File: config.mk
export PLATFORM = asap7
export DESIGN_NAME = tank_move_ctrl_flat
export DESIGN_NICKNAME = d
export VERILOG_FILES = /design/src/rtl/tank_move_ctrl_if.sv /design/src/rtl/tank_move_ctrl.sv /design/src/flat_wrapper.sv
export SDC_FILE = /design/constraint.sdc
export NUM_CORES = 1
export LEC_CHECK = 0
export ABC_CLOCK_PERIOD_IN_PS = 300
export BUFFER_PORTS_ARGS = -buffer_cell BUFx2_ASAP7_75t_R
export CORE_MARGIN = 2
export CORE_UTILIZATION = 50
export CORNER = TC
export DETAILED_ROUTE_END_ITERATION = 16
export GPL_TIMING_DRIVEN = 0
export PLACE_DENSITY = 0.78
export SYNTH_ARGS = -nofsm -noshare
export SYNTH_HDL_FRONTEND = slang
export SYNTH_SLANG_ARGS = --single-unit
File: constraint.sdc
# times in ps, capacitances in fF
create_clock -name clk -period 300 [get_ports clk]
set_input_delay 60 -clock clk [delete_from_list [all_inputs] [get_ports clk]]
set_output_delay 60 -clock clk [all_outputs]
set_load 1 [all_outputs]
File: src/rtl/tank_move_ctrl_if.sv
// Bundle between the button/event source and the tank movement controller.
// The master drives buttons and events; the slave returns the tank pose to the pixel stage.
interface tank_move_if;
    logic       enable;
    logic       btn_up;
    logic       btn_down;
    logic       btn_left;
    logic       btn_right;
    logic       hit;
    logic       respawn;
    logic [4:0] x_rel_pos;
    logic [4:0] y_rel_pos;
    logic [1:0] tank_dir;
    logic       tank_state;
    logic       moved;

    modport master (
        output enable, btn_up, btn_down, btn_left, btn_right, hit, respawn,
        input  x_rel_pos, y_rel_pos, tank_dir, tank_state, moved
    );

    modport slave (
        input  enable, btn_up, btn_down, btn_left, btn_right, hit, respawn,
        output x_rel_pos, y_rel_pos, tank_dir, tank_state, moved
    );
endinterface

File: src/rtl/tank_move_ctrl.sv
// Converts held direction buttons into a registered, rate-limited, field-clamped tank pose,
// with an alive/dead state machine driven by hit and respawn pulses.
//
// state    | meaning
// ST_READY | alive, next request is accepted
// ST_COOL  | alive, cooldown running after a move or turn
// ST_DEAD  | destroyed, waiting for respawn
module tank_move_ctrl #(
    parameter int          X_MAX       = 23,
    parameter int          Y_MAX       = 21,
    parameter int          X_INIT      = 11,
    parameter int          Y_INIT      = 21,
    parameter logic [1:0]  DIR_INIT    = 2'b00,
    parameter int          MOVE_PERIOD = 2_500_000,
    parameter int          CNT_W       = 24
) (
    input  logic        clk,
    input  logic        rst_n,
    tank_move_if.slave  io
);

    typedef enum logic [1:0] {
        ST_READY = 2'b00,
        ST_COOL  = 2'b01,
        ST_DEAD  = 2'b10
    } state_t;

    localparam logic [1:0]       DIR_UP     = 2'b00;
    localparam logic [1:0]       DIR_DOWN   = 2'b01;
    localparam logic [1:0]       DIR_LEFT   = 2'b10;
    localparam logic [1:0]       DIR_RIGHT  = 2'b11;
    localparam logic [4:0]       X_MAX_C    = 5'(X_MAX);
    localparam logic [4:0]       Y_MAX_C    = 5'(Y_MAX);
    localparam logic [4:0]       X_INIT_C   = 5'(X_INIT);
    localparam logic [4:0]       Y_INIT_C   = 5'(Y_INIT);
    localparam logic [CNT_W-1:0] CNT_RELOAD = CNT_W'(MOVE_PERIOD - 1);
    localparam logic [CNT_W-1:0] CNT_ONE    = CNT_W'(1);

    state_t           state_q, state_d;
    logic [4:0]       x_q, x_d;
    logic [4:0]       y_q, y_d;
    logic [1:0]       dir_q, dir_d;
    logic [CNT_W-1:0] cnt_q, cnt_d;
    logic             moved_q, moved_d;

    logic             req_valid;
    logic [1:0]       req_dir;
    logic             step_ok;
    logic [4:0]       x_step;
    logic [4:0]       y_step;

    // Fixed priority: up > down > left > right.
    always_comb begin
        req_valid = 1'b1;
        req_dir   = DIR_UP;
        if (io.btn_up) begin
            req_dir = DIR_UP;
        end else if (io.btn_down) begin
            req_dir = DIR_DOWN;
        end else if (io.btn_left) begin
            req_dir = DIR_LEFT;
        end else if (io.btn_right) begin
            req_dir = DIR_RIGHT;
        end else begin
            req_valid = 1'b0;
        end
    end

    // Target cell is bounds-checked before the update so no wrap ever reaches the registers.
    always_comb begin
        step_ok = 1'b0;
        x_step  = x_q;
        y_step  = y_q;
        case (req_dir)
            DIR_UP: begin
                if (y_q != 5'd0) begin
                    step_ok = 1'b1;
                    y_step  = y_q - 5'd1;
                end
            end
            DIR_DOWN: begin
                if (y_q < Y_MAX_C) begin
                    step_ok = 1'b1;
                    y_step  = y_q + 5'd1;
                end
            end
            DIR_LEFT: begin
                if (x_q != 5'd0) begin
                    step_ok = 1'b1;
                    x_step  = x_q - 5'd1;
                end
            end
            default: begin
                if (x_q < X_MAX_C) begin
                    step_ok = 1'b1;
                    x_step  = x_q + 5'd1;
                end
            end
        endcase
    end

    always_comb begin
        state_d = state_q;
        x_d     = x_q;
        y_d     = y_q;
        dir_d   = dir_q;
        cnt_d   = cnt_q;
        moved_d = 1'b0;

        case (state_q)
            ST_READY: begin
                if (io.hit) begin
                    state_d = ST_DEAD;
                end else if (io.enable && req_valid) begin
                    if (dir_q != req_dir) begin
                        dir_d   = req_dir;
                        cnt_d   = CNT_RELOAD;
                        state_d = ST_COOL;
                    end else if (step_ok) begin
                        x_d     = x_step;
                        y_d     = y_step;
                        moved_d = 1'b1;
                        cnt_d   = CNT_RELOAD;
                        state_d = ST_COOL;
                    end
                end
            end
            ST_COOL: begin
                if (io.hit) begin
                    state_d = ST_DEAD;
                end else if (io.enable) begin
                    if (cnt_q == '0) begin
                        state_d = ST_READY;
                    end else begin
                        cnt_d = cnt_q - CNT_ONE;
                    end
                end
            end
            ST_DEAD: begin
                // Respawn ignores enable so a paused game can still revive the tank.
                if (io.respawn) begin
                    state_d = ST_READY;
                    x_d     = X_INIT_C;
                    y_d     = Y_INIT_C;
                    dir_d   = DIR_INIT;
                    cnt_d   = '0;
                end
            end
            default: begin
                state_d = ST_READY;
            end
        endcase
    end

    always_ff @(posedge clk) begin
        if (!rst_n) begin
            state_q <= ST_READY;
            x_q     <= X_INIT_C;
            y_q     <= Y_INIT_C;
            dir_q   <= DIR_INIT;
            cnt_q   <= '0;
            moved_q <= 1'b0;
        end else begin
            state_q <= state_d;
            x_q     <= x_d;
            y_q     <= y_d;
            dir_q   <= dir_d;
            cnt_q   <= cnt_d;
            moved_q <= moved_d;
        end
    end

    assign io.x_rel_pos  = x_q;
    assign io.y_rel_pos  = y_q;
    assign io.tank_dir   = dir_q;
    assign io.tank_state = (state_q != ST_DEAD);
    assign io.moved      = moved_q;

endmodule

File: src/flat_wrapper.sv
// flat-port wrapper written by rule: the top's interface ports become plain ports
module tank_move_ctrl_flat 
#(
    parameter int          X_MAX       = 23,
    parameter int          Y_MAX       = 21,
    parameter int          X_INIT      = 11,
    parameter int          Y_INIT      = 21,
    parameter logic [1:0]  DIR_INIT    = 2'b00,
    parameter int          MOVE_PERIOD = 2_500_000,
    parameter int          CNT_W       = 24
)
  (clk, rst_n, io_enable, io_btn_up, io_btn_down, io_btn_left, io_btn_right, io_hit, io_respawn, io_x_rel_pos, io_y_rel_pos, io_tank_dir, io_tank_state, io_moved);
  tank_move_if io_i ();
  input  logic clk;
  input  logic rst_n;
  input wire logic [$bits(io_i.enable)-1:0] io_enable;
  input wire logic [$bits(io_i.btn_up)-1:0] io_btn_up;
  input wire logic [$bits(io_i.btn_down)-1:0] io_btn_down;
  input wire logic [$bits(io_i.btn_left)-1:0] io_btn_left;
  input wire logic [$bits(io_i.btn_right)-1:0] io_btn_right;
  input wire logic [$bits(io_i.hit)-1:0] io_hit;
  input wire logic [$bits(io_i.respawn)-1:0] io_respawn;
  output wire logic [$bits(io_i.x_rel_pos)-1:0] io_x_rel_pos;
  output wire logic [$bits(io_i.y_rel_pos)-1:0] io_y_rel_pos;
  output wire logic [$bits(io_i.tank_dir)-1:0] io_tank_dir;
  output wire logic [$bits(io_i.tank_state)-1:0] io_tank_state;
  output wire logic [$bits(io_i.moved)-1:0] io_moved;
  assign io_i.enable = io_enable;
  assign io_i.btn_up = io_btn_up;
  assign io_i.btn_down = io_btn_down;
  assign io_i.btn_left = io_btn_left;
  assign io_i.btn_right = io_btn_right;
  assign io_i.hit = io_hit;
  assign io_i.respawn = io_respawn;
  assign io_x_rel_pos = io_i.x_rel_pos;
  assign io_y_rel_pos = io_i.y_rel_pos;
  assign io_tank_dir = io_i.tank_dir;
  assign io_tank_state = io_i.tank_state;
  assign io_moved = io_i.moved;
  tank_move_ctrl #(.X_MAX(X_MAX), .Y_MAX(Y_MAX), .X_INIT(X_INIT), .Y_INIT(Y_INIT), .DIR_INIT(DIR_INIT), .MOVE_PERIOD(MOVE_PERIOD), .CNT_W(CNT_W)) u_core (.clk(clk), .rst_n(rst_n), .io(io_i));
endmodule
File: asap7_excerpts/config.mk
# From asap7/config.mk (excerpt)
# A value set with ?= is a default, which the design's own settings replace.
export DONT_USE_CELLS          = *x1p*_ASAP7* *xp*_ASAP7*
export DONT_USE_CELLS          += SDF* ICG*
export PLACE_DENSITY ?= 0.60
export MIN_ROUTING_LAYER       ?= M2
export MIN_CLK_ROUTING_LAYER   ?= M4
export MAX_ROUTING_LAYER       ?= M7
File: asap7_excerpts/tech.lef
# From asap7/lef/asap7_tech_1x_201209.lef (excerpt)
LAYER M1
  TYPE ROUTING ;
  DIRECTION VERTICAL ;
  PITCH 0.036 ;
  WIDTH 0.018 ;
END M1
LAYER M2
  TYPE ROUTING ;
  DIRECTION HORIZONTAL ;
  WIDTH 0.018 ;
  PITCH 0.045 0.036 ;
END M2
LAYER M3
  TYPE ROUTING ;
  DIRECTION VERTICAL ;
  PITCH 0.036 ;
  WIDTH 0.018 ;
END M3
LAYER M4
  TYPE ROUTING ;
  DIRECTION HORIZONTAL ;
  PITCH 0.048 ;
  WIDTH 0.024 ;
END M4
LAYER M5
  TYPE ROUTING ;
  DIRECTION VERTICAL ;
  PITCH 0.048 ;
  WIDTH 0.024 ;
END M5
LAYER M6
  TYPE ROUTING ;
  DIRECTION HORIZONTAL ;
  PITCH 0.064 ;
  WIDTH 0.032 ;
END M6
LAYER M7
  TYPE ROUTING ;
  DIRECTION VERTICAL ;
  PITCH 0.064 ;
  WIDTH 0.032 ;
  TYPE ROUTING ;
  DIRECTION VERTICAL ;
END M7
# From asap7/lef/asap7sc7p5t_28_R_1x_220121a.lef (excerpt)
SITE asap7sc7p5t
  CLASS CORE ;
  SIZE 0.054 BY 0.270 ;
END asap7sc7p5t
File: asap7_excerpts/setRC.tcl
# From asap7/setRC.tcl (excerpt)
# kohm/um and fF/um, for estimates until the routed wires are extracted.
set_layer_rc -layer M2 -resistance 4.62311E-02 -capacitance 1.84542E-01
set_layer_rc -layer M3 -resistance 3.63251E-02 -capacitance 1.53955E-01
set_layer_rc -layer M4 -resistance 2.03083E-02 -capacitance 1.89434E-01
set_layer_rc -layer M5 -resistance 1.93005E-02 -capacitance 1.71593E-01
set_layer_rc -layer M6 -resistance 1.18619E-02 -capacitance 1.76146E-01
set_layer_rc -layer M7 -resistance 1.25311E-02 -capacitance 1.47030E-01
set_wire_rc -signal -resistance 3.23151E-02 -capacitance 1.73323E-01
set_wire_rc -clock -resistance 5.13971E-02 -capacitance 1.44549E-01
File: asap7_excerpts/cells.lib
/* Excerpt of the cell library that the flow read, with its values unchanged. Cells: for some kinds
   of gate, the type with the most total area after synthesis of run 1. It also covers part of the
   worst setup path after layout of run 1. Some of that path's arcs have their delay table, in full.
   Where several tables fit an arc's edges, the slowest sets its delay; tables that set no delay on
   this path are left out. Units and nominal conditions, the same in each file, are given once.
   Other cells, attributes and tables are omitted. */
/* asap7/lib/NLDM/asap7sc7p5t_AO_RVT_TT_nldm_211120.lib.gz */
library (asap7sc7p5t_AO_RVT_TT_nldm_211120) {
  delay_model : table_lookup;
  capacitive_load_unit (1,ff);
  leakage_power_unit : "1pW";
  time_unit : "1ps";
  voltage_unit : "1V";
  nom_temperature : 25;
  nom_voltage : 0.7;
  operating_conditions (PVT_0P7V_25C) {
    process : 1;
    temperature : 25;
    voltage : 0.7;
  }
  lu_table_template (delay_template_7x7_x1) {
    variable_1 : input_net_transition;
    variable_2 : total_output_net_capacitance;
  }
  cell (AO211x2_ASAP7_75t_R) {
    area : 0.23328;
    pin (Y) {
      direction : output;
      function : "(A1 * A2) + (B) + (C)";
      timing () {
        related_pin : "A2";
        timing_sense : positive_unate;
        timing_type : combinational;
        cell_fall (delay_template_7x7_x1) {
          index_1 ("5, 10, 20, 40, 80, 160, 320");
          index_2 ("1.44, 2.88, 5.76, 11.52, 23.04, 46.08, 92.16");
          values ( \
            "23.9478, 27.4083, 33.1295, 43.2008, 62.2367, 99.7721, 174.65", \
            "25.2413, 28.7079, 34.4342, 44.5105, 63.5453, 101.078, 175.958", \
            "27.4297, 30.8908, 36.6227, 46.6959, 65.742, 103.277, 178.157", \
            "30.9921, 34.5087, 40.2125, 50.357, 69.4002, 106.94, 181.807", \
            "36.0542, 39.7079, 45.6873, 55.9627, 75.1567, 112.687, 187.577", \
            "42.7323, 46.6728, 52.9073, 63.4477, 82.7453, 120.381, 195.271", \
            "51.1438, 55.5638, 62.3083, 73.2824, 92.8651, 130.576, 205.586" \
          );
        }
      }
    }
    pin (A1) {
      direction : input;
      capacitance : 0.904652;
      rise_capacitance : 0.889725;
      fall_capacitance : 0.904652;
    }
    pin (A2) {
      direction : input;
      capacitance : 0.85239;
      rise_capacitance : 0.844793;
      fall_capacitance : 0.85239;
    }
    pin (B) {
      direction : input;
      capacitance : 0.820134;
      rise_capacitance : 0.806436;
      fall_capacitance : 0.820134;
    }
    pin (C) {
      direction : input;
      capacitance : 0.859869;
      rise_capacitance : 0.859869;
      fall_capacitance : 0.858046;
    }
  }
}
/* asap7/lib/NLDM/asap7sc7p5t_INVBUF_RVT_TT_nldm_220122.lib.gz */
library (asap7sc7p5t_INVBUF_RVT_TT_nldm_211120) {
  cell (INVx1_ASAP7_75t_R) {
    area : 0.04374;
    leakage_power () {
      value : 51.1588;
    }
    pin (Y) {
      direction : output;
      function : "!A";
    }
    pin (A) {
      direction : input;
      capacitance : 0.619928;
      rise_capacitance : 0.619928;
      fall_capacitance : 0.619647;
    }
  }
}
/* asap7/lib/NLDM/asap7sc7p5t_OA_RVT_TT_nldm_211120.lib.gz */
library (asap7sc7p5t_OA_RVT_TT_nldm_211120) {
  lu_table_template (delay_template_7x7_x1) {
    variable_1 : input_net_transition;
    variable_2 : total_output_net_capacitance;
  }
  cell (OA211x2_ASAP7_75t_R) {
    area : 0.11664;
    pin (Y) {
      direction : output;
      function : "(A1 * B * C) + (A2 * B * C)";
      timing () {
        related_pin : "B";
        timing_sense : positive_unate;
        timing_type : combinational;
        when : "(A1 * A2 * C)";
        cell_fall (delay_template_7x7_x1) {
          index_1 ("5, 10, 20, 40, 80, 160, 320");
          index_2 ("1.44, 2.88, 5.76, 11.52, 23.04, 46.08, 92.16");
          values ( \
            "35.09, 39.0991, 45.5272, 56.2338, 75.6081, 113.393, 188.486", \
            "36.8354, 40.8781, 47.2683, 57.9714, 77.4708, 115.231, 190.341", \
            "40.1358, 44.159, 50.5925, 61.3056, 80.8182, 118.601, 193.693", \
            "47.7278, 51.6978, 58.1822, 68.9126, 88.4301, 126.244, 201.343", \
            "61.6576, 65.7377, 72.195, 82.9658, 102.491, 140.269, 215.308", \
            "82.877, 87.5061, 94.5731, 105.796, 125.486, 163.275, 238.28", \
            "113.474, 118.779, 126.622, 138.773, 158.961, 196.839, 271.905" \
          );
        }
      }
    }
    pin (A1) {
      direction : input;
      capacitance : 0.488092;
      rise_capacitance : 0.483123;
      fall_capacitance : 0.488092;
    }
    pin (A2) {
      direction : input;
      capacitance : 0.516908;
      rise_capacitance : 0.516651;
      fall_capacitance : 0.516908;
    }
    pin (B) {
      direction : input;
      capacitance : 0.393812;
      rise_capacitance : 0.393812;
      fall_capacitance : 0.387549;
    }
    pin (C) {
      direction : input;
      capacitance : 0.404454;
      rise_capacitance : 0.404454;
      fall_capacitance : 0.395856;
    }
  }
  cell (OA21x2_ASAP7_75t_R) {
    area : 0.10206;
    leakage_power () {
      value : 177.822;
    }
    pin (Y) {
      direction : output;
      function : "(A1 * B) + (A2 * B)";
    }
    pin (A1) {
      direction : input;
      capacitance : 0.554684;
      rise_capacitance : 0.547145;
      fall_capacitance : 0.554684;
    }
    pin (A2) {
      direction : input;
      capacitance : 0.584891;
      rise_capacitance : 0.583924;
      fall_capacitance : 0.584891;
    }
    pin (B) {
      direction : input;
      capacitance : 0.572654;
      rise_capacitance : 0.572654;
      fall_capacitance : 0.565111;
    }
  }
}
/* asap7/lib/NLDM/asap7sc7p5t_SEQ_RVT_TT_nldm_220123.lib */
library (asap7sc7p5t_SEQ_RVT_TT_nldm_220123) {
  lu_table_template (delay_template_7x7) {
    variable_1 : input_net_transition;
    variable_2 : total_output_net_capacitance;
  }
  cell (DFFHQNx1_ASAP7_75t_R) {
    area : 0.2916;
    leakage_power () {
      value : 229.737;
    }
    pin (QN) {
      direction : output;
      function : "IQN";
      timing () {
        related_pin : "CLK";
        timing_sense : non_unate;
        timing_type : rising_edge;
        cell_rise (delay_template_7x7) {
          index_1 ("5, 10, 20, 40, 80, 160, 320");
          index_2 ("0.72, 1.44, 2.88, 5.76, 11.52, 23.04, 46.08");
          values ( \
            "46.8856, 51.7585, 59.6949, 73.0025, 96.6372, 142.289, 233.065", \
            "48.6113, 53.4897, 61.4278, 74.7336, 98.3684, 144.016, 234.801", \
            "51.8696, 56.7494, 64.6866, 77.9935, 101.628, 147.28, 238.056", \
            "57.2704, 62.1524, 70.0953, 83.3979, 107.046, 152.682, 243.462", \
            "64.7174, 69.5804, 77.5282, 90.8352, 114.478, 160.117, 250.894", \
            "74.8327, 79.7006, 87.6505, 100.964, 124.6, 170.263, 261.046", \
            "88.0252, 92.9301, 100.866, 114.184, 137.832, 183.475, 274.383" \
          );
        }
      }
    }
    pin (CLK) {
      direction : input;
      capacitance : 0.474736;
      rise_capacitance : 0.474467;
      fall_capacitance : 0.474736;
    }
    pin (D) {
      direction : input;
      capacitance : 0.558822;
      rise_capacitance : 0.558822;
      fall_capacitance : 0.555706;
    }
    ff (IQN,IQNN) {
      clocked_on : "CLK";
      next_state : "!D";
    }
  }
}
/* asap7/lib/NLDM/asap7sc7p5t_SIMPLE_RVT_TT_nldm_211120.lib.gz */
library (asap7sc7p5t_SIMPLE_RVT_TT_nldm_211120) {
  cell (AND3x1_ASAP7_75t_R) {
    area : 0.08748;
    leakage_power () {
      value : 100.76;
    }
    pin (Y) {
      direction : output;
      function : "(A * B * C)";
    }
    pin (A) {
      direction : input;
      capacitance : 0.589755;
      rise_capacitance : 0.589102;
      fall_capacitance : 0.589755;
    }
    pin (B) {
      direction : input;
      capacitance : 0.553015;
      rise_capacitance : 0.553015;
      fall_capacitance : 0.541101;
    }
    pin (C) {
      direction : input;
      capacitance : 0.55229;
      rise_capacitance : 0.55229;
      fall_capacitance : 0.539277;
    }
  }
}
# Cells and area after synthesis of run 1, for the excerpt's cell types
synth_cell_usage:
  columns: ["cell", "n", "total_area_um2"]
  rows:
  - ["DFFHQNx1", 39, 11.372]
  - ["AND3x1", 27, 2.362]
  - ["OA21x2", 23, 2.347]
  - ["INVx1", 50, 2.187]
  - ["OA211x2", 8, 0.933]
  - ["AO211x2", 2, 0.467]
  - ["other types (39)", 197, 23.838]
  - ["all cells", 346, 43.507]

# Worst setup path after layout of run 1, arc by arc
# Loads are pin plus wire capacitance. Wire resistance can move a delay away from a plain table lookup.
layout_launch:
  path_kind: "register -> register"
  launch_clock_arrival_ps: 56.7
layout_arcs:
  columns: ["cell", "arc", "edge_in_out", "input_wire_delay_ps", "input_slew_ps", "load_fF", "arc_delay_ps"]
  rows:
  - ["DFFHQNx1", "CLK to QN", "rise to rise", 0.0, 42.6, 3.26, 72.2]
  - ["AND4x1", "D to Y", "rise to rise", 0.3, 41.0, 0.93, 35.9]
  - ["AOI211x1", "A2 to Y", "rise to fall", 0.1, 16.6, 2.89, 31.0]
  - ["AO211x2", "A2 to Y", "fall to fall", 0.4, 47.6, 1.75, 32.6]
  - ["OR4x2", "B to Y", "fall to fall", 0.3, 12.6, 5.82, 56.7]
  - ["BUFx6f", "A to Y", "fall to fall", 0.6, 33.5, 6.34, 27.8]
  - ["OA211x2", "B to Y", "fall to fall", 0.4, 13.0, 0.90, 36.3]
  - ["OA221x2", "A1 to Y", "fall to fall", 0.0, 13.5, 0.99, 36.9]
layout_path_end:
  arrival_time_ps: 388.4
  t_required_ps: 358.7
  slack_ps: -29.7

==> impl_metrics.yaml, run 1 <==
status:
  status: "finished with violations"
  failed_checks: "negative setup slack"
synthesis:
  synth_compound_area_share_pct: 29.99
  synth-seq-cells: 39
  synth.distinct_cells: 45
  synth_comb_area_leader: "simple AND/OR/NAND/NOR gates"
  synth_fp_nets: 359
  ys.flop_type: "DFFHQNx1"
  syn-instance-count: 346
  synth_top_cells_by_area: "DFFHQNx1, AND3x1, OA21x2"
  yosysWarnings: 1
  synthAdderAreaFrac_pct: 1.877
  synth_xor_area_share_pct: 1.843
  synth_seq_area_share_pct: 26.14
  synth.most_common_cell: "INVx1"
  avgSynthCellArea_um2: 0.1257
  yosys.area_share.simple_pct: 30.16
  yosys-top-cells-count: "INVx1, DFFHQNx1, AND3x1"
  post-synth-top-area-fraction_pct: 26.14
  async_flop_share_pct: 0
  syn_area_um2: 43.51
  synth_top_cell_by_area: "DFFHQNx1"
drt:
  dr.pass1.iters: 4
  first_iter_violations: 127
  drc: 0
  viasPerCell: 7.543
  vias: 3681
  drt-wirelength-per-cell_um: 2.193
  ant_nets: 0
  wl_um: 1070
global_route:
  grt_start_max_net_pins: 13
  grt_usage_pct: 6.988
  grt-ovfl-total: 0
  grt_pass1_vias: 3422
  grt_pass1_wl_um: 1667
final_layout:
  antenna_cells: 0
  syn_to_final_growth_pct: 25.70
  drive_above_1_share_pct: 46.68
  nets: 434
  fin_area_um2: 54.69
  fillers: 385
  layout.cells.non_filler: 488
cts:
  cts_hold_buf: 0
  cts_tree: "done"
  clkSinkCount: 39
  insertion_delay_ps: 57
  htreeDepth: 2
  numCtsBuffers: 5
  path_clk_slew_ps: 43
  clock_path_buffers: 2
  cts-root-buf: "BUFx2"
setup_path:
  start_kind: "flip-flop"
  cp-end-kind: "flip-flop"
  cp_data_arrival_time_ps: 388
  critPathKind: "reg2reg"
  worstPathMaxFanout: 7
  cp.required_ps: 359
floorplan:
  die_height_um: 13.33
  ioPinCount: 23
  initial_core_util_pct: 52.88
  coreArea_um2: 82.27
  row_count: 33
  die_x_um: 13.33
  die-area_um2: 177.6
placed_design:
  placed_cells: 431
  placed_area_um2: 47.84
  post-place-ws_ps: -38.65
  hpwl_um: 710
  portBuffers: 19
  routabilityCongestion: 0.5618
timing:
  fmax_mhz: 3033
  report.final.slew_viol_count: 0
  fin_ws_ps: -29.67
  holdWs_ps: 22.59
  final-setup-viol-count: 25
  tightest_slew_ps: 82.03
  maxSlewHeadroom_pct: 74.37
  setup_tns_ps: -525.8
  finalCritPeriodShare_pct: 109.9
  grt_setup_unrepaired: "true"
  hold_viol_final: 0
  fin_crit_ps: 329.7
  finalClockSkew_ps: 5.790
power_and_ir_drop:
  p_per_area_mw_per_mm2: 9556
  p_leak_nw: 53.16
  peakVddDrop_mv: 3.392
flow_run:
  timing.max_cap.violations: 0
worst_hold_path:
  hold_class: "in2reg"
layer usage:
| layer | share of wire [%] | vias to the layer above | GRT usage [%] | wire length (µm) |
|---|---|---|---|---|
| M7 | 0 | - | 0.06447 | 0 |
| M6 | 0 | 0 | 0 | 0 |
| M5 | 1.9 | 0 | 1.134 | 20 |
| M4 | 9.3 | 26 | 1.396 | 100 |
| M3 | 52 | 254 | 15.09 | 560 |
| M2 | 36 | 1990 | 15.81 | 389 |
| M1 | - | 1411 | - | - |
power by group:
group | internal (mW) | switching (mW) | leakage (nW) | total (mW)
registers | 0.168 | 0.00942 | 8.66 | 0.178
clock network | 0.0671 | 0.0577 | 1.43 | 0.125
logic | 0.110 | 0.110 | 43.1 | 0.220
total | 0.345 | 0.177 | 53.2 | 0.523
per-stage QoR:
| step | util, % | power [mW] |
|---|---|---|
| 6_report | 66.47 | 0.5226 |
| 5_1_grt | 66.47 | 0.5330 |
| 4_1_cts | 64.40 | 0.5040 |
| 3_5_place_dp | 58.14 | 0.3636 |
| 3_3_place_gp | 58.14 | 0.3612 |
| 2_1_floorplan | - | 0.3402 |
final timing paths:
check,startpoint,end,slack [ps],cells after the start
worst max-delay path,u_core.io.x_rel_pos[4]$_SDFFE_PN0P_,u_core.cnt_q[7]$_SDFFE_PN0P_,-30,7
worst min-delay path,io_hit,u_core.state_q[1]$_SDFFE_PN0P_,23,3
worst max register to register,u_core.io.x_rel_pos[4]$_SDFFE_PN0P_,u_core.cnt_q[7]$_SDFFE_PN0P_,-30,7
worst min register to register,u_core.cnt_q[23]$_SDFFE_PN0P_,u_core.cnt_q[23]$_SDFFE_PN0P_,57,1
cells by family after synthesis:
| group | after synthesis |
|---|---|
| AND/OR/NAND/NOR | 132 |
| buffers and inverters | 72 |
| AO/OA/AOI/OAI | 94 |
| XOR/XNOR | 5 |
| adder cells (fa/ha/maj) | 4 |
| flip-flops | 39 |
critical path: stages (launching register included):
cell,delay [ps]
DFFHQNx1,72
AND4x1,36
AOI211x1,31
AO211x2,33
OR4x2,57
BUFx6f,28
OA211x2,36
OA221x2,37
state kept, by name (all words and copies together) (netlist names):
| name | flops |
|---|---|
| u_core.io.y_rel_pos | 5 |
| u_core.cnt_q | 24 |
| u_core.io.x_rel_pos | 5 |
| u_core.io.tank_dir | 2 |
| u_core.state_q | 2 |
| u_core.io.moved | 1 |
placed cells by master (no fill, tap or decap), drive strengths merged, types with 10 or more instances in the layout:
cell type	n
AND4	24
INV	51
NAND2	15
AND2	14
AND5	11
DFFHQN	39
OA21	23
AND3	27
BUF	96
OR4	11
NOR2	10
AO21	11
what timing repair did:
| item | 4_1_cts | 5_1_grt |
|---|---|---|
| setup buffers | 34 | 13 |
| gates resized for setup | 16 | 14 |
| pin swaps | 23 | 11 |
| endpoints found under the hold margin | 0 | 0 |
| gates cloned | 2 | 1 |
| endpoints found under the setup margin | 26 | 29 |
cell type report:
cell class              count  area, µm²  area share (%)
well taps                  66      1.925           3.519
repair buffers             68      6.255           11.44
flip-flops and latches     39      11.39           20.82
clock buffers               8      1.079           1.973
multi-input cells         236      28.99           53.00
plain buffers              20      2.683           4.905
inverters                  51      2.377           4.346
Power figures use the tool's default switching activity.
==> inputs of run 2 (changes only) <==
Settings changed: REMOVE_ABC_BUFFERS from default to 1.
==> run 2 against run 1 <==
Against the previous run:
- via count decreased by 1.3%
- worst hold slack improved by 1.3 ps
- clock power decreased by 31%
- the flow still finishes with violations (negative setup slack)
- combinational power decreased by 6%
- utilization decreased by 3.3 points
- largest power group unchanged
- sequential cell count unchanged
- clock skew decreased by 0.50 ps
- critical path type unchanged
- routed wire length decreased by 3.8%
- count of clock-buffer cells in the layout unchanged
- total power decreased by 9.6%
- cell area decreased by 5.0%
- critical path depth unchanged
==> impl_metrics.yaml, run 2 (synthesis results as in run 1) <==
cts:
  cts-root-buf: "BUFx2"
  clkSinkCount: 39
  numCtsBuffers: 5
  clock_path_buffers: 2
  path_clk_slew_ps: 40
  htreeDepth: 2
  cts_tree: "done"
  cts_hold_buf: 0
  insertion_delay_ps: 56
drt:
  dr.pass1.iters: 4
  m4_length_um: 93
  drt-wirelength-per-cell_um: 2.175
  wl_um: 1029
  route.m3.wl_um: 542
  drc: 0
  viasPerCell: 7.681
  first_iter_violations: 74
  vias: 3633
  wirelength_m2_um: 378
  ant_nets: 0
timing:
  fmax_mhz: 3161
  maxSlewHeadroom_pct: 64.52
  grt_setup_unrepaired: "true"
  report.final.slew_viol_count: 0
  fin_crit_ps: 316.4
  hold_viol_final: 0
  tightest_slew_ps: 113.5
  fin_ws_ps: -16.36
  finalClockSkew_ps: 5.292
  finalCritPeriodShare_pct: 105.5
  final-setup-viol-count: 21
flow_run:
  timing.max_cap.violations: 0
placed_design:
  hpwl_um: 619.2
  portBuffers: 22
  routabilityCongestion: 0.5261
  placed_cells: 413
  placed_area_um2: 44.94
final_layout:
  fin_area_um2: 51.93
  layout_commonest_cell: "INVx1"
  layout.cells.non_filler: 473
  antenna_cells: 0
  nets: 419
  largest_reg_flops: 24
  syn_to_final_growth_pct: 19.37
  drive_above_1_share_pct: 44.96
  regMostFlops: "u_core.cnt_q"
  final_cell_mix: "INVx1, BUFx3, DFFHQNx1"
worst_hold_path:
  holdPathStages: 3
  hold_class: "in2reg"
floorplan:
  row_count: 33
  die_x_um: 13.33
  die-area_um2: 177.6
  coreArea_um2: 82.27
  initial_core_util_pct: 52.88
  die_height_um: 13.33
  ioPinCount: 23
setup_path:
  reg2reg_depth: 7
  critPathKind: "reg2reg"
  worstPathMaxFanout: 7
  cp-end-kind: "flip-flop"
  cp.required_ps: 340
  cp_data_arrival_time_ps: 357
  start_kind: "flip-flop"
power_and_ir_drop:
  p_per_area_mw_per_mm2: 9098
  p_leak_nw: 47.29
  peakVddDrop_mv: 2.940
status:
  status: "finished with violations"
  failed_checks: "negative setup slack"
global_route:
  grt-ovfl-total: 0
  grt_start_max_net_pins: 26
  grt_usage_pct: 6.437
  grt_pass1_vias: 3268
  grt_pass1_wl_um: 1561
## run 2: cell count changes in the layout (fill, tap and decap cells not counted), sizes merged
cell   before  now
OR2         7    8
OR4        11   14
NOR2       10   12
BUF        96   76
NAND2      15   14
## run 2: per-stage QoR
stage	util, %	power, mW	setup TNS, ps	hold WS [ps]	setup WS [ps]
floorplan	-	0.3216	-815.1	54.28	-45.43
global placement	54.62	0.3436	-2260	56.18	-100.8
detailed placement	54.62	0.3457	-2287	57.53	-102.3
CTS	60.69	0.4524	-250.9	26.30	-18.13
global route	63.12	0.4833	-306.2	23.24	-21.11
finish	63.12	0.4725	-164.3	23.90	-16.36
## run 2: worst paths after layout
check	startpoint	to	slack (ps)
setup / recovery	u_core.cnt_q[0]$_SDFFE_PN0P_	u_core.cnt_q[3]$_SDFFE_PN0P_	-16
hold / removal	io_hit	u_core.state_q[1]$_SDFFE_PN0P_	24
setup reg to reg	u_core.cnt_q[0]$_SDFFE_PN0P_	u_core.cnt_q[3]$_SDFFE_PN0P_	-16
hold reg to reg	u_core.cnt_q[23]$_SDFFE_PN0P_	u_core.cnt_q[23]$_SDFFE_PN0P_	58
## run 2: metal layers
layer	part of all wire, %	vias up	GRT usage (%)
M6	0	0	0
M4	9.0	22	1.374
M3	53	242	14.11
M2	37	1977	14.41
M7	0	-	0
M5	1.5	0	0.8848
M1	-	1392	-
## run 2: layout make-up
cell class	count	area, µm²
Inverter	51	2.304
Multi-Input combinational cell	241	29.51
Clock buffer	8	0.6707
Fill cell	423	30.34
Tap cell	66	1.925
Timing Repair Buffer	68	6.094
Sequential cell	39	11.43
## run 2: what timing repair did
item,4_1_cts,5_1_grt
pin swaps,32,23
setup buffers,32,14
endpoints found under the hold margin,0,0
gates cloned,4,2
resized for setup,16,8
endpoints found under the setup margin,31,28
## run 2: power breakdown
part	total (mW)	switching [mW]	internal (mW)
combinational	0.207	0.107	0.0997
clock	0.0866	0.0544	0.0323
sequential	0.179	0.0104	0.169
## run 2: critical path, stage by stage, from the launching register on
cell      delay (ps)
DFFHQNx1          66
AND5x2            47
AND3x4            34
AND4x2            55
NOR2x2            27
BUFx6f            24
AO32x1            31
AOI211x1          14
